The PDK used here is IHP SG13G2 with a modified .lib file: the timing, capacitance and power values were changed, while the .lef, .gds and wire RC files are unchanged. All results below are for the modified .lib, and differ from what the original PDK gives.

$ cat src/rtl/load_store_unit.sv
// rtl/load_store_unit.sv - RV32I load/store unit: one single-beat Wishbone-style access per request
// Loads are aligned/extended here and written straight into the register file in the done cycle.
module load_store_unit #(
  parameter int unsigned TIMEOUT = 16
) (
  input  logic        clk,
  input  logic        rst,
  input  logic        start,
  input  logic        is_store,
  input  logic [2:0]  funct3,
  input  logic [31:0] addr,
  input  logic [31:0] store_data,
  input  logic [4:0]  rd_in,
  output logic        busy,
  output logic        done,
  output logic        fault,
  output logic        bus_cyc,
  output logic        bus_stb,
  output logic        bus_we,
  output logic [31:0] bus_adr,
  output logic [3:0]  bus_sel,
  output logic [31:0] bus_dat_o,
  input  logic [31:0] bus_dat_i,
  input  logic        bus_ack,
  output logic        rf_wr,
  output logic [4:0]  rf_rd,
  output logic [31:0] rf_rd_d
);

  typedef enum logic [1:0] {IDLE, BUS, RESP} state_t;

  state_t      state_q, state_d;
  logic        is_store_q, is_store_d;
  logic [2:0]  funct3_q, funct3_d;
  logic [31:0] addr_q, addr_d;
  logic [31:0] store_data_q, store_data_d;
  logic [4:0]  rd_q, rd_d;
  logic [31:0] cnt_q, cnt_d;
  logic        fault_q, fault_d;
  logic        rf_wr_q, rf_wr_d;
  logic [31:0] rf_data_q, rf_data_d;

  logic        illegal, misaligned, in_bus;
  logic [3:0]  lane_sel;
  logic [31:0] lane_dat;
  logic [7:0]  ld_byte;
  logic [15:0] ld_half;
  logic [31:0] ld_val;

  // Request checks look at the raw inputs because they are evaluated in the latching cycle.
  assign illegal    = is_store ? (funct3 > 3'b010)
                               : (funct3 == 3'b011 || funct3[2:1] == 2'b11);
  assign misaligned = (funct3[1:0] == 2'b01 && addr[0]) ||
                      (funct3[1:0] == 2'b10 && addr[1:0] != 2'b00);

  always_comb begin
    lane_sel = 4'b1111;
    lane_dat = store_data_q;
    case (funct3_q[1:0])
      2'b00: begin
        lane_sel = 4'b0001 << addr_q[1:0];
        lane_dat = {4{store_data_q[7:0]}};
      end
      2'b01: begin
        lane_sel = addr_q[1] ? 4'b1100 : 4'b0011;
        lane_dat = {2{store_data_q[15:0]}};
      end
      default: ;
    endcase
  end

  always_comb begin
    ld_byte = bus_dat_i[7:0];
    case (addr_q[1:0])
      2'b01:   ld_byte = bus_dat_i[15:8];
      2'b10:   ld_byte = bus_dat_i[23:16];
      2'b11:   ld_byte = bus_dat_i[31:24];
      default: ;
    endcase
    ld_half = addr_q[1] ? bus_dat_i[31:16] : bus_dat_i[15:0];
    case (funct3_q)
      3'b000:  ld_val = {{24{ld_byte[7]}}, ld_byte};
      3'b001:  ld_val = {{16{ld_half[15]}}, ld_half};
      3'b100:  ld_val = {24'h0, ld_byte};
      3'b101:  ld_val = {16'h0, ld_half};
      default: ld_val = bus_dat_i;
    endcase
  end

  always_comb begin
    state_d      = state_q;
    is_store_d   = is_store_q;
    funct3_d     = funct3_q;
    addr_d       = addr_q;
    store_data_d = store_data_q;
    rd_d         = rd_q;
    cnt_d        = cnt_q;
    fault_d      = fault_q;
    rf_wr_d      = 1'b0;
    rf_data_d    = rf_data_q;
    case (state_q)
      IDLE: begin
        cnt_d = 32'h0;
        if (start) begin
          is_store_d   = is_store;
          funct3_d     = funct3;
          addr_d       = addr;
          store_data_d = store_data;
          rd_d         = rd_in;
          fault_d      = illegal | misaligned;
          state_d      = (illegal | misaligned) ? RESP : BUS;
        end
      end
      BUS: begin
        if (bus_ack) begin
          state_d   = RESP;
          fault_d   = 1'b0;
          rf_wr_d   = !is_store_q && (rd_q != 5'd0);
          rf_data_d = ld_val;
          cnt_d     = 32'h0;
        end else if (TIMEOUT > 0 && cnt_q == 32'(TIMEOUT - 1)) begin
          // stb has now been high for TIMEOUT cycles with no ack
          state_d = RESP;
          fault_d = 1'b1;
          cnt_d   = 32'h0;
        end else begin
          cnt_d = cnt_q + 32'd1;
        end
      end
      RESP: begin
        state_d = IDLE;
        fault_d = 1'b0;
      end
      default: state_d = IDLE;
    endcase
  end

  always_ff @(posedge clk) begin
    if (rst) begin
      state_q      <= IDLE;
      is_store_q   <= 1'b0;
      funct3_q     <= 3'b0;
      addr_q       <= 32'h0;
      store_data_q <= 32'h0;
      rd_q         <= 5'd0;
      cnt_q        <= 32'h0;
      fault_q      <= 1'b0;
      rf_wr_q      <= 1'b0;
      rf_data_q    <= 32'h0;
    end else begin
      state_q      <= state_d;
      is_store_q   <= is_store_d;
      funct3_q     <= funct3_d;
      addr_q       <= addr_d;
      store_data_q <= store_data_d;
      rd_q         <= rd_d;
      cnt_q        <= cnt_d;
      fault_q      <= fault_d;
      rf_wr_q      <= rf_wr_d;
      rf_data_q    <= rf_data_d;
    end
  end

  assign in_bus    = (state_q == BUS);
  assign busy      = (state_q != IDLE);
  assign done      = (state_q == RESP);
  assign fault     = done & fault_q;
  assign bus_cyc   = in_bus;
  assign bus_stb   = in_bus;
  assign bus_we    = in_bus & is_store_q;
  assign bus_adr   = in_bus ? {addr_q[31:2], 2'b00} : 32'h0;
  assign bus_sel   = in_bus ? lane_sel : 4'b0000;
  assign bus_dat_o = in_bus ? lane_dat : 32'h0;
  assign rf_wr     = rf_wr_q;
  assign rf_rd     = rd_q;
  assign rf_rd_d   = rf_data_q;

endmodule
$ cat config.mk
export PLATFORM = ihp-sg13g2
export DESIGN_NAME = load_store_unit
export DESIGN_NICKNAME = d
export VERILOG_FILES = /design/src/rtl/load_store_unit.sv
export SDC_FILE = /design/constraint.sdc
export NUM_CORES = 1
export LEC_CHECK = 0
export BUFFER_PORTS_ARGS = -buffer_cell sg13g2_buf_2
export CAP_MARGIN = 0
export CORE_MARGIN = 24
export CORE_UTILIZATION = 59
export DETAILED_ROUTE_END_ITERATION = 8
export GPL_TIMING_DRIVEN = 0
export LIB_FILES = /design/modified/sg13g2_stdcell_typ_1p20V_25C.lib
export PLACE_DENSITY_LB_ADDON = 0.3
export SLEW_MARGIN = 20
export SYNTH_ARGS = -nofsm -noshare
export SYNTH_HDL_FRONTEND = slang
export SYNTH_SLANG_ARGS = --single-unit
$ cat constraint.sdc
create_clock -name clk -period 1.2 [get_ports clk]
set_input_delay 0.12 -clock clk [delete_from_list [all_inputs] [get_ports clk]]
set_output_delay 0.12 -clock clk [all_outputs]
set_load 0.005 [all_outputs]
$ cat ihp-sg13g2_excerpts/config.mk
# Some lines of ihp-sg13g2/config.mk
# The design's config.mk overrides what is set with ?=.
export DONT_USE_CELLS += \
sg13g2_lgcp_1 \
sg13g2_sighold \
sg13g2_slgcp_1 \
sg13g2_dfrbp_2
export MIN_ROUTING_LAYER    ?= Metal2
export MAX_ROUTING_LAYER    ?= Metal5
$ cat ihp-sg13g2_excerpts/tech.lef
# Some lines of ihp-sg13g2/lef/sg13g2_tech.lef
LAYER Metal1
  TYPE ROUTING ;
  DIRECTION HORIZONTAL ;
  PITCH 0.42 ;
  WIDTH 0.16 ;
END Metal1
LAYER Metal2
  TYPE ROUTING ;
  DIRECTION VERTICAL ;
  PITCH 0.48 ;
  WIDTH 0.20 ;
END Metal2
LAYER Metal3
  TYPE ROUTING ;
  DIRECTION HORIZONTAL ;
  PITCH 0.42 ;
  WIDTH 0.20 ;
END Metal3
LAYER Metal4
  TYPE ROUTING ;
  DIRECTION VERTICAL ;
  PITCH 0.48 ;
  WIDTH 0.20 ;
END Metal4
LAYER Metal5
  TYPE ROUTING ;
  DIRECTION HORIZONTAL ;
  PITCH 0.42 ;
  WIDTH 0.20 ;
END Metal5
# Some lines of ihp-sg13g2/lef/sg13g2_stdcell.lef
SITE CoreSite
  CLASS CORE ;
  SIZE 0.48 BY 3.78 ;
END CoreSite
$ cat ihp-sg13g2_excerpts/setRC.tcl
# Some lines of ihp-sg13g2/setRC.tcl
# Resistance in kohm and capacitance in pF, per um of wire. Final timing uses extracted values instead.
set_layer_rc -layer Metal2 -resistance 2.53519E-03 -capacitance 1.69121E-04
set_layer_rc -layer Metal3 -resistance 1.54329E-03 -capacitance 1.82832E-04
set_layer_rc -layer Metal4 -resistance 6.31424E-04 -capacitance 1.66454E-04
set_layer_rc -layer Metal5 -resistance 6.84051E-04 -capacitance 8.57431E-05
set_wire_rc -signal -resistance 2.07259E-03 -capacitance 1.73072E-04
set_wire_rc -clock -resistance 2.48603E-03 -capacitance 1.44812E-04
$ cat ihp-sg13g2_excerpts/modified/cells.lib
/* modified .lib (not the original values) */
/* Excerpt of the modified library that the flow read. Cells: for some kinds of gate, the type with
   the most instances after synthesis (run 1). Some cells of the worst setup path after synthesis
   (run 1) are included. Delay tables are given for some arcs of that path, cut to the rows and
   columns near its slews and loads. Where several tables fit an arc's edges, the slowest sets its
   delay; tables that set no delay on this path are left out. The other tables are samples, cut to
   their first index points. Other cells, attributes and tables are omitted. */
/* /design/modified/sg13g2_stdcell_typ_1p20V_25C.lib (modified) */
library (sg13g2_stdcell_typ_1p20V_25C) {
  delay_model : table_lookup;
  capacitive_load_unit (1,pf);
  leakage_power_unit : "1pW";
  time_unit : "1ns";
  voltage_unit : "1V";
  input_threshold_pct_fall : 50;
  input_threshold_pct_rise : 50;
  nom_voltage : 1.2;
  output_threshold_pct_fall : 50;
  output_threshold_pct_rise : 50;
  slew_lower_threshold_pct_fall : 20;
  slew_lower_threshold_pct_rise : 20;
  slew_upper_threshold_pct_fall : 80;
  slew_upper_threshold_pct_rise : 80;
  power_lut_template (POWER_7x7ds1) {
    variable_1 : input_transition_time;
    variable_2 : total_output_net_capacitance;
  }
  lu_table_template (TIMING_DELAY_7x7ds1) {
    variable_1 : input_net_transition;
    variable_2 : total_output_net_capacitance;
  }
  power_lut_template (passive_POWER_7x1ds1) {
    variable_1 : input_transition_time;
  }
  cell (sg13g2_a21oi_1) {
    area : 9.072;
    cell_leakage_power : 82.4234;
    pin (Y) {
      direction : "output";
      function : "!((A1*A2)+B1)";
      timing () {
        related_pin : "A1";
        timing_sense : negative_unate;
        timing_type : combinational;
        cell_rise (TIMING_DELAY_7x7ds1) {
          index_1 ("0.0186, 0.0966");
          index_2 ("0.001, 0.0234, 0.039");
          values ( \
            "0.0351826, 0.134027, 0.201552", \
            "0.0544859, 0.158371, 0.226214" \
          );
        }
      }
      internal_power () {
        related_pin : "B1";
        rise_power (POWER_7x7ds1) {
          index_1 ("0.0186, 0.0966");
          index_2 ("0.001, 0.0234");
          values ( \
            "0.0039686, 0.00476042", \
            "0.00386341, 0.00432002" \
          );
        }
      }
    }
    pin (A1) {
      direction : "input";
      capacitance : 0.00283308;
    }
    pin (A2) {
      direction : "input";
      capacitance : 0.00286652;
    }
    pin (B1) {
      direction : "input";
      capacitance : 0.00270559;
    }
  }
  cell (sg13g2_and2_1) {
    area : 9.072;
    cell_leakage_power : 72.9333;
    pin (X) {
      direction : "output";
      function : "(A*B)";
      timing () {
        related_pin : "A";
        timing_sense : positive_unate;
        timing_type : combinational;
        cell_rise (TIMING_DELAY_7x7ds1) {
          index_1 ("0.0186, 0.0966, 0.174");
          index_2 ("0.001, 0.0234, 0.039");
          values ( \
            "0.0371266, 0.0756459, 0.10012", \
            "0.0551528, 0.0942172, 0.118648", \
            "0.0669822, 0.106509, 0.131067" \
          );
        }
      }
    }
    pin (A) {
      direction : "input";
      capacitance : 0.00223745;
    }
    pin (B) {
      direction : "input";
      capacitance : 0.00223179;
    }
  }
  cell (sg13g2_buf_1) {
    area : 7.2576;
    cell_leakage_power : 60.6744;
    pin (X) {
      direction : "output";
      function : "A";
    }
    pin (A) {
      direction : "input";
      capacitance : 0.00224076;
    }
  }
  cell (sg13g2_buf_8) {
    area : 23.5872;
    pin (X) {
      direction : "output";
      function : "A";
      timing () {
        related_pin : "A";
        timing_sense : positive_unate;
        timing_type : combinational;
        cell_rise (TIMING_DELAY_7x7ds1) {
          index_1 ("0.0186, 0.0966, 0.174");
          index_2 ("0.001, 0.1872");
          values ( \
            "0.0312874, 0.0720782", \
            "0.05246, 0.0939092", \
            "0.0662346, 0.108783" \
          );
        }
      }
    }
    pin (A) {
      direction : "input";
      capacitance : 0.00848012;
    }
  }
  cell (sg13g2_dfrbpq_1) {
    area : 48.9888;
    cell_leakage_power : 393.097;
    pin (Q) {
      direction : "output";
      function : "IQ";
      timing () {
        related_pin : "CLK";
        timing_sense : non_unate;
        timing_type : rising_edge;
        cell_rise (TIMING_DELAY_7x7ds1) {
          index_1 ("0.0186, 0.0966, 0.174");
          index_2 ("0.001, 0.0234");
          values ( \
            "0.0953503, 0.135149", \
            "0.118269, 0.158418", \
            "0.133927, 0.174003" \
          );
        }
      }
    }
    pin (CLK) {
      direction : "input";
      capacitance : 0.0026035;
      internal_power () {
        rise_power (passive_POWER_7x1ds1) {
          index_1 ("0.0186, 0.0966");
          values ( \
            "0.0123724, 0.0119398" \
          );
        }
      }
    }
    pin (D) {
      direction : "input";
      capacitance : 0.00133444;
    }
    pin (RESET_B) {
      direction : "input";
      capacitance : 0.00478146;
    }
    ff (IQ,IQN) {
      clear : "RESET_B'";
      clocked_on : "CLK";
      next_state : "D";
    }
  }
  cell (sg13g2_inv_1) {
    area : 5.4432;
    cell_leakage_power : 27.7214;
    pin (Y) {
      direction : "output";
      function : "!(A)";
      timing () {
        related_pin : "A";
        timing_sense : negative_unate;
        timing_type : combinational;
        cell_rise (TIMING_DELAY_7x7ds1) {
          index_1 ("0.0186, 0.0966, 0.174");
          index_2 ("0.001, 0.0234");
          values ( \
            "0.0156292, 0.0645216", \
            "0.0302734, 0.096808", \
            "0.0375891, 0.122383" \
          );
        }
      }
    }
    pin (A) {
      direction : "input";
      capacitance : 0.00272408;
    }
  }
  cell (sg13g2_mux2_1) {
    area : 18.144;
    cell_leakage_power : 96.0722;
    pin (X) {
      direction : "output";
      function : "(!S*A0)+(S*A1)";
      timing () {
        related_pin : "A0";
        timing_sense : positive_unate;
        timing_type : combinational;
        cell_rise (TIMING_DELAY_7x7ds1) {
          index_1 ("0.0186, 0.0966");
          index_2 ("0.001, 0.0234");
          values ( \
            "0.0489904, 0.092782", \
            "0.0710123, 0.11501" \
          );
        }
      }
    }
    pin (A0) {
      direction : "input";
      capacitance : 0.00305861;
    }
    pin (A1) {
      direction : "input";
      capacitance : 0.00317307;
    }
    pin (S) {
      direction : "input";
      capacitance : 0.00555534;
    }
  }
  cell (sg13g2_nand2_1) {
    area : 7.2576;
    cell_leakage_power : 34.9356;
    pin (Y) {
      direction : "output";
      function : "!(A*B)";
      internal_power () {
        related_pin : "B";
        rise_power (POWER_7x7ds1) {
          index_1 ("0.0186, 0.0966");
          index_2 ("0.001, 0.0234");
          values ( \
            "0.00220587, 0.00237271", \
            "0.00203336, 0.00221878" \
          );
        }
      }
    }
    pin (A) {
      direction : "input";
      capacitance : 0.00303023;
    }
    pin (B) {
      direction : "input";
      capacitance : 0.00312703;
    }
  }
  cell (sg13g2_nand4_1) {
    area : 10.8864;
    pin (Y) {
      direction : "output";
      function : "!(A*B*C*D)";
      timing () {
        related_pin : "C";
        timing_sense : negative_unate;
        timing_type : combinational;
        cell_fall (TIMING_DELAY_7x7ds1) {
          index_1 ("0.0186, 0.0966");
          index_2 ("0.001, 0.0234, 0.039");
          values ( \
            "0.0570166, 0.185122, 0.273327", \
            "0.0754848, 0.206713, 0.295219" \
          );
        }
      }
    }
    pin (A) {
      direction : "input";
      capacitance : 0.00301458;
    }
    pin (B) {
      direction : "input";
      capacitance : 0.00316086;
    }
    pin (C) {
      direction : "input";
      capacitance : 0.00318052;
    }
    pin (D) {
      direction : "input";
      capacitance : 0.00314931;
    }
  }
  cell (sg13g2_nor2_1) {
    area : 7.2576;
    cell_leakage_power : 42.291;
    pin (Y) {
      direction : "output";
      function : "!(A+B)";
    }
    pin (A) {
      direction : "input";
      capacitance : 0.0031319;
    }
    pin (B) {
      direction : "input";
      capacitance : 0.00300663;
    }
  }
  cell (sg13g2_nor4_2) {
    area : 21.7728;
    pin (Y) {
      direction : "output";
      function : "!(A+B+C+D)";
      timing () {
        related_pin : "B";
        timing_sense : negative_unate;
        timing_type : combinational;
        cell_rise (TIMING_DELAY_7x7ds1) {
          index_1 ("0.0186, 0.0966");
          index_2 ("0.001, 0.0468, 0.078");
          values ( \
            "0.0606491, 0.217289, 0.322462", \
            "0.07511, 0.232508, 0.337891" \
          );
        }
      }
    }
    pin (A) {
      direction : "input";
      capacitance : 0.00593165;
    }
    pin (B) {
      direction : "input";
      capacitance : 0.00588867;
    }
    pin (C) {
      direction : "input";
      capacitance : 0.00584222;
    }
    pin (D) {
      direction : "input";
      capacitance : 0.00569999;
    }
  }
  cell (sg13g2_o21ai_1) {
    area : 9.072;
    cell_leakage_power : 83.5824;
    pin (Y) {
      direction : "output";
      function : "!((A1+A2)*B1)";
      timing () {
        related_pin : "A2";
        timing_sense : negative_unate;
        timing_type : combinational;
        cell_rise (TIMING_DELAY_7x7ds1) {
          index_1 ("0.0186, 0.0966, 0.174");
          index_2 ("0.001, 0.0234, 0.039");
          values ( \
            "0.0462022, 0.170928, 0.255751", \
            "0.0694389, 0.199074, 0.284176", \
            "0.0857482, 0.226568, 0.312016" \
          );
        }
      }
    }
    pin (A1) {
      direction : "input";
      capacitance : 0.003911;
    }
    pin (A2) {
      direction : "input";
      capacitance : 0.0038751;
    }
    pin (B1) {
      direction : "input";
      capacitance : 0.00372317;
    }
  }
  cell (sg13g2_or3_1) {
    area : 12.7008;
    cell_leakage_power : 58.523;
    pin (X) {
      direction : "output";
      function : "(A+B+C)";
      timing () {
        related_pin : "A";
        timing_sense : positive_unate;
        timing_type : combinational;
        cell_rise (TIMING_DELAY_7x7ds1) {
          index_1 ("0.0186, 0.0966, 0.174");
          index_2 ("0.001, 0.0234");
          values ( \
            "0.0548729, 0.112367", \
            "0.0896257, 0.147455", \
            "0.113253, 0.172011" \
          );
        }
      }
    }
    pin (A) {
      direction : "input";
      capacitance : 0.00254235;
    }
    pin (B) {
      direction : "input";
      capacitance : 0.00247708;
    }
    pin (C) {
      direction : "input";
      capacitance : 0.00235502;
    }
  }
  cell (sg13g2_tiehi) {
    area : 7.2576;
    cell_leakage_power : 45.8722;
    pin (L_HI) {
      direction : "output";
      function : "1";
    }
  }
  cell (sg13g2_xnor2_1) {
    area : 14.5152;
    cell_leakage_power : 87.6452;
    pin (Y) {
      direction : "output";
      function : "!(A^B)";
    }
    pin (A) {
      direction : "input";
      capacitance : 0.00702724;
    }
    pin (B) {
      direction : "input";
      capacitance : 0.00636039;
    }
  }
  cell (sg13g2_xor2_1) {
    area : 14.5152;
    pin (X) {
      direction : "output";
      function : "(A^B)";
      timing () {
        related_pin : "B";
        timing_sense : positive_unate;
        timing_type : combinational;
        when : "!A";
        cell_fall (TIMING_DELAY_7x7ds1) {
          index_1 ("0.0186, 0.0966");
          index_2 ("0.001, 0.0234");
          values ( \
            "0.0688198, 0.120595", \
            "0.0953513, 0.148354" \
          );
        }
      }
    }
    pin (A) {
      direction : "input";
      capacitance : 0.00718159;
    }
    pin (B) {
      direction : "input";
      capacitance : 0.00641951;
    }
  }
}
Results with the modified .lib:
Yosys cells after proc, flatten, opt, wreduce, memory -nomap -nowiden
Index checks and enable logic that the tools add are counted.
{"block": "word_totals", "ff_bits": 141, "wordCells": 75, "in_bits": 109}
{"block": "op_classes", "shift": 1, "n_reduce_logical": 19, "n_eq_ne": 16, "mux": 22, "add_sub_neg": 1, "order_cmp": 1, "bitwise": 5}
{"cell": "32-bit two-way mux", "count": 4}
{"cell": "32-bit case mux with 2 select lines", "count": 2}
{"cell": "32-bit case mux with 4 select lines", "count": 1}
{"cell": "32-bit by 1-bit adder with 32-bit output (second input constant)", "count": 1}
{"cell": "32-bit by 4-bit equality test with 1-bit output (second input constant)", "count": 1}
{"cell": "8-bit case mux with 3 select lines", "count": 1}
{"cell": "16-bit two-way mux", "count": 1}
{"cell": "2-bit equality test (second input constant)", "count": 5}
{"cell": "2-bit by 1-bit equality test with 1-bit output (second input constant)", "count": 4}
{"cell": "2-bit two-way mux", "count": 4}
{"cell": "4-bit two-way mux", "count": 2}
{"cell": "4-bit case mux with 2 select lines", "count": 1}
{"cell": "3-bit equality test (second input constant)", "count": 2}
{"cell": "2-bit AND reduction", "count": 3}
{"cell": "2-bit nonzero test", "count": 3}
{"cell": "5-bit nonzero test", "count": 1}
{"cell": "2-bit zero test", "count": 2}
{"cell": "1-bit two-way mux", "count": 4}
{"cell": "2-bit case mux with 2 select lines", "count": 1}
{"cell": "1-bit by 2-bit left shift with 4-bit output (first input constant)", "count": 1}
{"cell": "3-bit by 1-bit equality test with 1-bit output (second input constant)", "count": 1}
{"cell": "3-bit by 2-bit equality test with 1-bit output (second input constant)", "count": 1}
{"cell": "3-bit by 2-bit > comparator with 1-bit output (second input constant)", "count": 1}
{"cell": "1-bit logical AND", "count": 3}
{"cell": "other kinds (12)", "count": 15}

Depth between registers and ports, before layout
Gate-level depths: netlist (run 1).
{"block": "logic_depth", "word_depth": 7, "ltp_mapped": 9, "ltp_nobuf": 6}

Least setup slack after synthesis (run 1)
Ideal clock, no wire load.
{"block": "synth_path", "path_kind": "reg-to-reg", "start": "reg cnt_q[5]", "end": "reg cnt_q[25]", "t_required_ps": 1125, "stages_incl_launch_ff": 8, "path_slack_ps": 488, "arrival_time_ps": 637, "path_cell_list": "dfrbpq_1 > buf_8 > nand4_1 > nor4_2 > buf_8 > nand4_1 > xor2_1 > o21ai_1"}
{"block": "synth_between", "elab_chain_len": 4}
{"item": "start, declared", "line_no": "38", "text": "logic [31:0] cnt_q, cnt_d;"}
{"item": "start signal, assigned", "line_no": "157", "text": "cnt_q <= cnt_d;"}
{"item": "32-bit by 1-bit adder with 32-bit output / 32-bit by 4-bit equality test with 1-bit output (equally long branches)", "line_no": "127, 121"}
{"item": "32-bit two-way mux (*)", "line_no": "121", "text": "end else if (TIMEOUT > 0 && cnt_q == 32'(TIMEOUT - 1)) begin"}
{"item": "32-bit two-way mux (*)", "line_no": "115", "text": "if (bus_ack) begin"}
{"item": "32-bit case mux with 2 select lines (*)", "line_no": "101", "text": "case (state_q)"}
Every way passes the cells marked *; elsewhere a longest branch is shown, timed or not.
A chain may end at the register's enable or synchronous reset.

Final worst setup path (run 1)
{"block": "layout_path", "start": "reg funct3_q[1]", "end": "out bus_dat_o[30]"}
{"block": "layout_between", "elab_chain_len": 3}
{"item": "start, declared", "line_no": "34", "text": "logic [2:0] funct3_q, funct3_d;"}
{"item": "start signal, assigned", "line_no": "153", "text": "funct3_q <= funct3_d;"}
{"item": "2-bit by 1-bit equality test with 1-bit output / 2-bit zero test (equally long branches)", "line_no": "59", "text": "case (funct3_q[1:0])"}
{"item": "32-bit case mux with 2 select lines (*)", "line_no": "59"}
{"item": "32-bit two-way mux (*)", "line_no": "173", "text": "assign bus_dat_o = in_bus ? lane_dat : 32'h0;"}
{"item": "end, declared", "line_no": "22", "text": "output logic [31:0] bus_dat_o,"}
Marked as above.

The excerpt's cells in the synthesized netlist (run 1)
{"cell": "nand2_1", "count": 237, "total_area_um2": 1720.1}
{"cell": "dfrbpq_1", "count": 141, "total_area_um2": 6907.4}
{"cell": "a21oi_1", "count": 130, "total_area_um2": 1179.4}
{"cell": "buf_1", "count": 77, "total_area_um2": 558.8}
{"cell": "and2_1", "count": 48, "total_area_um2": 435.5}
{"cell": "inv_1", "count": 39, "total_area_um2": 212.3}
{"cell": "nor2_1", "count": 25, "total_area_um2": 181.4}
{"cell": "o21ai_1", "count": 24, "total_area_um2": 217.7}
{"cell": "nand4_1", "count": 17, "total_area_um2": 185.1}
{"cell": "mux2_1", "count": 13, "total_area_um2": 235.9}
{"cell": "buf_8", "count": 9, "total_area_um2": 212.3}
{"cell": "or3_1", "count": 7, "total_area_um2": 88.9}
{"cell": "nor4_2", "count": 1, "total_area_um2": 21.8}
{"cell": "xnor2_1", "count": 1, "total_area_um2": 14.5}
{"cell": "xor2_1", "count": 1, "total_area_um2": 14.5}
{"cell": "tiehi", "count": 1, "total_area_um2": 7.3}
{"cell": "other types (18)", "count": 187, "total_area_um2": 2133.2}
{"cell": "all cells", "count": 958, "total_area_um2": 14326.0}

Slew, load and delay along the worst setup path after synthesis (run 1)
Ideal clock, no wire load.
{"block": "synth_launch", "path_kind": "reg-to-reg", "launch_clk_at_ns": 0.0000}
{"cell": "dfrbpq_1", "pins": "CLK->Q", "edges": "rise->rise", "in_slew_ns": 0.0000, "load_cap_pF": 0.0086, "cell_delay_ns": 0.1034}
{"cell": "buf_8", "pins": "A->X", "edges": "rise->rise", "in_slew_ns": 0.0283, "load_cap_pF": 0.0200, "cell_delay_ns": 0.0381}
{"cell": "nand4_1", "pins": "C->Y", "edges": "rise->fall", "in_slew_ns": 0.0134, "load_cap_pF": 0.0088, "cell_delay_ns": 0.1005}
{"cell": "nor4_2", "pins": "B->Y", "edges": "fall->rise", "in_slew_ns": 0.0958, "load_cap_pF": 0.0086, "cell_delay_ns": 0.1012}
{"cell": "buf_8", "pins": "A->X", "edges": "rise->rise", "in_slew_ns": 0.0790, "load_cap_pF": 0.0334, "cell_delay_ns": 0.0549}
{"cell": "nand4_1", "pins": "C->Y", "edges": "rise->fall", "in_slew_ns": 0.0183, "load_cap_pF": 0.0063, "cell_delay_ns": 0.0874}
{"cell": "xor2_1", "pins": "B->X", "edges": "fall->fall", "in_slew_ns": 0.0796, "load_cap_pF": 0.0037, "cell_delay_ns": 0.0958}
{"cell": "o21ai_1", "pins": "A2->Y", "edges": "fall->rise", "in_slew_ns": 0.0450, "load_cap_pF": 0.0013, "cell_delay_ns": 0.0559}
{"block": "synth_capture", "arrival_time_ns": 0.6371, "t_required_ns": 1.1249, "path_slack_ns": 0.4878}

Results with the modified .lib:
==> flow_summary.json, run 1 <==
{
  "outcome": "finished, violations left",
  "violations": "fanout limit",
  "slew_headroom_pct": 93.7,
  "dr.first_iter.drc_count": 551,
  "p_leak_nw": 268,
  "path_cells": "buf_1 > buf_1 > buf_1 > inv_1 > buf_1 > buf_1 > buf_1 > nand2_1 > a21oi_1 > buf_2",
  "max_freq_mhz": 904,
  "cp_max_fo": 8,
  "min_period_over_period_pct": 92.2,
  "rsz0062_at_grt": "no",
  "die_x_um": 204,
  "setup_violations": 0,
  "ant_nets": 0,
  "hold_viol_final": 0,
  "setup_tns_ns": 0,
  "skew_ns": 0.00338,
  "critical_path.max_stage_delay_ns": 0.11,
  "post-dp-hpwl_um": 31100,
  "via_count": 8341,
  "clkPwrFrac_pct": 42.0,
  "globalplace.congestion": 0.598,
  "peakVddDrop_mv": 22.5,
  "synth-seq-cells": 141,
  "root_buffer": "buf_8",
  "ios": 221,
  "cp-endpoint": "bus_dat_o[30]",
  "fillers": 930,
  "grt_max_degree": 17,
  "mostFrequentLayoutCells": "237 x nand2_1, 226 x buf_2, 152 x buf_1",
  "worst_slew_pin_slew_ns": 0.159,
  "r2r_setup_slack_ns": 0.12,
  "syn-mean-instance-area_um2": 15.0,
  "cp_data_required_time_ns": 1.08,
  "h-tree-depth": 5,
  "timing.rr.start": "cnt_q[9]",
  "syn_inst": 958,
  "grt_pass1_wl_um": 58800,
  "insertion_delay_ns": 0.19,
  "grt_overflow": 0,
  "post_route_cells_drive_above_1_share_pct": 20.0,
  "cap_violations": 0,
  "critPathKind": "register to primary output",
  "viasPerCell": 5.74,
  "core_region_area_mm2": 0.0235,
  "r2r_end": "cnt_q[27]",
  "cp_common_cell": "buf_1",
  "grt_usage_pct": 12.4,
  "slew_violations": 0,
  "cp.arrival_ns": 0.99,
  "io_buffers": 216,
  "dp_slack_ns": 0.154,
  "diodes": 0,
  "reg2reg_depth": 11,
  "power.density_mw_per_mm2": 776,
  "pwr-share-comb_pct": 7.9,
  "cp_slowest_cell": "buf_1",
  "postCtsSetupBuffers": 0,
  "die-area_mm2": 0.0415,
  "antenna_found_initial": 0,
  "layout_commonest_cell": "nand2_1",
  "drc": 0,
  "syn_area_mm2": 0.0143,
  "ys_warn_count": 1,
  "tap_cells": 0,
  "cts_sinks": 141,
  "fin_ws_ns": 0.0941,
  "cts_tree": "built",
  "yosysSeqAreaShare_pct": 48.2,
  "seqPwrFrac_pct": 50.1,
  "synthToLayoutAreaGrowth_pct": 35.6,
  "synth_cell_types": 34,
  "hp-class": "input port to register",
  "wirelength_um": 39400,
  "numCtsBuffers": 49,
  "ctsHoldBuffers": 0,
  "p_int_mw": 12.6,
  "wire_per_inst_um": 27.1,
  "end_kind": "primary output",
  "power_switching_mw": 2.47,
  "clock_path_buffers": 3,
  "firstDrtPassIters": 5,
  "grt_pass1_vias": 8181,
  "sw_frac_of_total_pct": 16.4,
  "start_util_pct": 60.9,
  "die_h_um": 204,
  "ctsResizeCount": 0,
  "clk_pin_slew_ns": 0.01,
  "fin_crit_ns": 1.11,
  "std_cell_rows": 40,
  "nNetsFinal": 1550,
  "start_kind": "register",
  "drv_fanout": 1,
  "startpoint": "funct3_q[1]"
}
==> state kept, by name (all words and copies together), names as in the netlist <==
| register | flops |
|---|---|
| rf_rd | 5 |
| addr_q | 32 |
| cnt_q | 32 |
| funct3_q | 3 |
| rf_wr | 1 |
| store_data_q | 32 |
| fault_q | 1 |
| is_store_q | 1 |
| state_q | 2 |
| rf_rd_d | 32 |
==> critical path, delay by kind of cell (launching register included) <==
family                 cells  cell delay (ns)
buffers and inverters      8             0.57
flip-flops                 1             0.10
AO/OA/AOI/OAI              1             0.08
AND/OR/NAND/NOR            1             0.05
==> routing by layer <==
| layer | global-route usage [%] | vias to the layer above | wire length [um] |
|---|---|---|---|
| Metal5 | 0 | - | 27 |
| Metal1 | - | 4220 | - |
| Metal4 | 0.264 | 4 | 1930 |
| Metal3 | 19.8 | 358 | 18000 |
| Metal2 | 30.7 | 3759 | 19500 |
==> worst min-delay path by stage <==
stage,cells past startpoint,slack [ns],from,endpoint
after floorplan,1,0.14,is_store_q,rf_wr
after global placement,2,0.17,rf_rd_d[5],rf_rd_d[5]
after detailed placement,1,0.17,is_store_q,rf_wr
after CTS,3,0.02,rd_in[2],rf_rd[2]
after global routing,3,0.01,rd_in[1],rf_rd[1]
final,3,0.04,rd_in[2],rf_rd[2]
==> logic make-up after synthesis <==
group           Yosys count  share of synthesized area, %
simple gates            436                          25.7
compound gates          225                          16.3
flops                   141                          48.2
buf+inv                 139                          7.85
mux                      13                          1.65
xor+xnor                  2                         0.203
other cells               2                         0.101
==> power groups by stage <==
stage / Sequential (mW) / Clock, mW / Combinational, mW
after floorplan: 7.55 / 0 / 0.669
after global placement: 7.57 / 0 / 1.04
after detailed placement: 7.58 / 0 / 1.15
after CTS: 7.55 / 6.32 / 1.17
after global routing: 7.56 / 6.58 / 1.30
final: 7.55 / 6.32 / 1.19
==> Yosys cell counts (all sizes together) <==
cell,instances,area share (%)
xor2,1,0.10
and4,7,0.71
nand2b,7,0.44
nand4,17,1.3
and2,48,3.0
nand3,26,1.6
nor2,25,1.3
tiehi,1,0.051
dfrbpq,141,48
nor2b,14,0.89
a21o,23,2.0
nor3,10,0.63
tielo,1,0.051
a21oi,132,8.4
nand3b,7,0.62
or3,7,0.62
nor4,17,1.4
mux2,13,1.6
or4,5,0.51
nand2,237,12
a221oi,32,3.2
or2,6,0.38
inv,40,1.5
o21ai,24,1.5
a22oi,14,1.1
xnor2,1,0.10
and3,3,0.27
buf,99,6.3
==> stage by stage <==
step	hold slack (ns)	std cells	utilization [%]	cell area (um2)	power (mW)
2_1_floorplan	0.144	1099	-	15300	8.22
3_3_place_gp	0.170	1315	73.6	17300	8.61
3_5_place_dp	0.175	1390	75.9	17900	8.73
4_1_cts	0.0155	1452	82.6	19400	15.0
5_1_grt	0.0146	1452	82.6	19400	15.4
6_report	0.0356	1452	82.6	19400	15.1
==> layout make-up <==
| cell class | instances | area (um2) | share of cell area [%] |
|---|---|---|---|
| clock buffer | 49 | 1500 | 7.74 |
| clock inverter | 13 | 70.8 | 0.364 |
| tie | 143 | 1040 | 5.34 |
| multi-input combinational | 676 | 6280 | 32.3 |
| timing repair buffer | 291 | 2500 | 12.9 |
| buffer | 99 | 905 | 4.66 |
| sequential | 141 | 6910 | 35.6 |
| inverter | 40 | 220 | 1.13 |
No activity file was read; power rests on OpenSTA's default activity.
==> inputs of run 2 (changes only) <==
--- a/config.mk
+++ b/config.mk
@@ -8,7 +8,7 @@
 export BUFFER_PORTS_ARGS = -buffer_cell sg13g2_buf_2
 export CAP_MARGIN = 0
 export CORE_MARGIN = 24
-export CORE_UTILIZATION = 59
+export CORE_UTILIZATION = 55
 export DETAILED_ROUTE_END_ITERATION = 8
 export GPL_TIMING_DRIVEN = 0
 export LIB_FILES = /design/modified/sg13g2_stdcell_typ_1p20V_25C.lib
==> constraint.sdc (replaced) <==
create_clock -name clk -period 1.1 [get_ports clk]
set_input_delay 0.11 -clock clk [delete_from_list [all_inputs] [get_ports clk]]
set_output_delay 0.11 -clock clk [all_outputs]
set_load 0.005 [all_outputs]
Results with the modified .lib:
==> run 2 against run 1 <==
Net effect: the flow still finishes with violations (fanout limit); wire length rose by 0.43%; critical path depth is 2 higher; clock-buffer cell count did not move; via count rose by 0.42%; die area is 5.5% higher; utilization fell by 6.6 points; sequential share of layout area fell by 0.079 points; sequential power is 9.0% higher; setup slack worse by 0.035 ns; hold slack lost 0.011 ns; highest routed layer unchanged.
==> flow_summary.json, run 2 (same netlist as run 1, synthesis figures left out) <==
{
  "hold_path_end": "store_data_q[7]",
  "cts_tree": "built",
  "cts_sinks": 141,
  "start_kind": "register",
  "start_util_pct": 56.0,
  "synthToLayoutAreaGrowth_pct": 35.9,
  "grt_overflow": 0,
  "min-delay-start": "store_data[7]",
  "reg2reg_depth": 12,
  "finalPower_mw": 16.4,
  "antenna_found_initial": 0,
  "globalplace.congestion": 0.603,
  "firstDrtPassIters": 5,
  "outcome": "finished, violations left",
  "max_freq_mhz": 961,
  "die_x_um": 209,
  "die-area_mm2": 0.0438,
  "fin_crit_ns": 1.04,
  "grt_pass1_vias": 8206,
  "slew_headroom_pct": 93.3,
  "top_usage_layer": "Metal2",
  "drt-metal2-wl_um": 19500,
  "p_leak_nw": 353,
  "wire_per_inst_um": 27.2,
  "cp_slowest_cell": "dfrbpq_1",
  "cp_common_cell": "buf_1",
  "timing.rr.start": "cnt_q[9]",
  "whs_path_depth": 3,
  "diodes": 0,
  "violations": "fanout limit",
  "slew_violations": 0,
  "grt_pass1_wl_um": 58600,
  "grt_usage_pct": 11.6,
  "tap_cells": 0,
  "grt_max_degree": 17,
  "viasPerCell": 5.75,
  "mostFrequentLayoutCells": "237 x nand2_1, 229 x buf_2, 154 x buf_1",
  "die_h_um": 209,
  "skew_ns": 0.00336,
  "fin_util_pct": 76.0,
  "numCtsBuffers": 49,
  "post-dp-hpwl_um": 31000,
  "io_buffers": 216,
  "cp_data_required_time_ns": 1.21,
  "wirelength_um": 39600,
  "r2r_setup_slack_ns": 0.06,
  "worst_slew_pin_slew_ns": 0.169,
  "setup_violations": 0,
  "via_count": 8376,
  "peakVddDrop_mv": 13.2,
  "end_kind": "register",
  "dp_slack_ns": 0.0382,
  "root_buffer": "buf_8",
  "r2r_end": "cnt_q[27]",
  "h-tree-depth": 5,
  "drc": 0,
  "cp_max_fo": 8,
  "insertion_delay_ns": 0.19,
  "nNetsFinal": 1555,
  "core_region_area_mm2": 0.0256,
  "layout_commonest_cell": "nand2_1",
  "cap_violations": 0,
  "drv_fanout": 1,
  "cp.arrival_ns": 1.15,
  "metal4_wirelength_um": 1940,
  "hold_viol_final": 0,
  "power.density_mw_per_mm2": 842,
  "critPathKind": "register to register",
  "dr_wl_metal3_um": 18000,
  "path_cells": "buf_4 > buf_1 > nand4_1 > buf_1 > nor4_2 > buf_8 > buf_2 > buf_8 > buf_1 > nand3_1 > or2_1 > a21oi_1",
  "ctsHoldBuffers": 0,
  "worst_hold_slack_ns": 0.0246,
  "clk_pin_slew_ns": 0.01,
  "fin_ws_ns": 0.0591,
  "ant_nets": 0,
  "ios": 221,
  "min_period_over_period_pct": 94.6,
  "post_route_cells_drive_above_1_share_pct": 20.2,
  "std_cell_rows": 42,
  "use_metal2_pct": 28.0,
  "metal3_usage_pct": 19.0,
  "metal4_usage_pct": 0.306,
  "dr.first_iter.drc_count": 573,
  "hp-class": "input port to register",
  "clock_path_buffers": 3,
  "critical_path.max_stage_delay_ns": 0.10
}
-- run 2: metal layers --
| metal | vias up | share of wire [%] |
|---|---|---|
| Metal1 | 4217 | - |
| Metal2 | 3838 | 49 |
| Metal3 | 317 | 46 |
| Metal4 | 4 | 4.9 |
| Metal5 | - | 0.17 |
-- run 2: worst max-delay path by stage --
stage	from	end	depth (start not counted)
3_5_place_dp	cnt_q[9]	cnt_q[27]	11
4_1_cts	funct3_q[1]	bus_dat_o[29]	10
6_report	cnt_q[9]	cnt_q[27]	12
5_1_grt	cnt_q[9]	cnt_q[27]	12
3_3_place_gp	funct3_q[1]	bus_dat_o[27]	7
2_1_floorplan	cnt_q[5]	cnt_q[25]	7
-- run 2: area by class of cell --
class / count / area [um2]
fill: 1190 / 6130
clock buffer: 49 / 1500
sequential: 141 / 6910
timing repair buffer: 296 / 2550
tie: 143 / 1040
clock inverter: 13 / 70.8
inverter: 40 / 221
buffer: 99 / 905
multi-input combinational: 676 / 6280
-- run 2: critical path, delay by kind of cell, from the launching register on --
family,cells,cell delay (ns)
AOI/OAI and AO/OA,1,0.06
buffers and inverters,7,0.43
DFF,1,0.10
and+or+nand+nor,4,0.36
-- run 2: power breakdown --
part           internal (mW)  total [mW]  switching (mW)
registers               8.14        8.23          0.0934
logic                  0.600        1.30           0.703
clock network           5.00        6.85            1.85
total                   13.7        16.4            2.64
-- run 2: per-stage QoR --
stage / cells / instance area (um2) / TNS [ns]
finish: 1457 / 19500 / 0
global route: 1457 / 19500 / -0.000129
CTS: 1452 / 19400 / 0
detailed placement: 1390 / 17900 / 0
global placement: 1315 / 17300 / 0
floorplan: 1099 / 15300 / 0
-- run 2: what timing repair did --
action	in CTS	in global routing
gates cloned	0	0
pin swaps	0	1
setup buffers	0	5
endpoints found under the setup margin	7	10
gates resized for setup	2	2
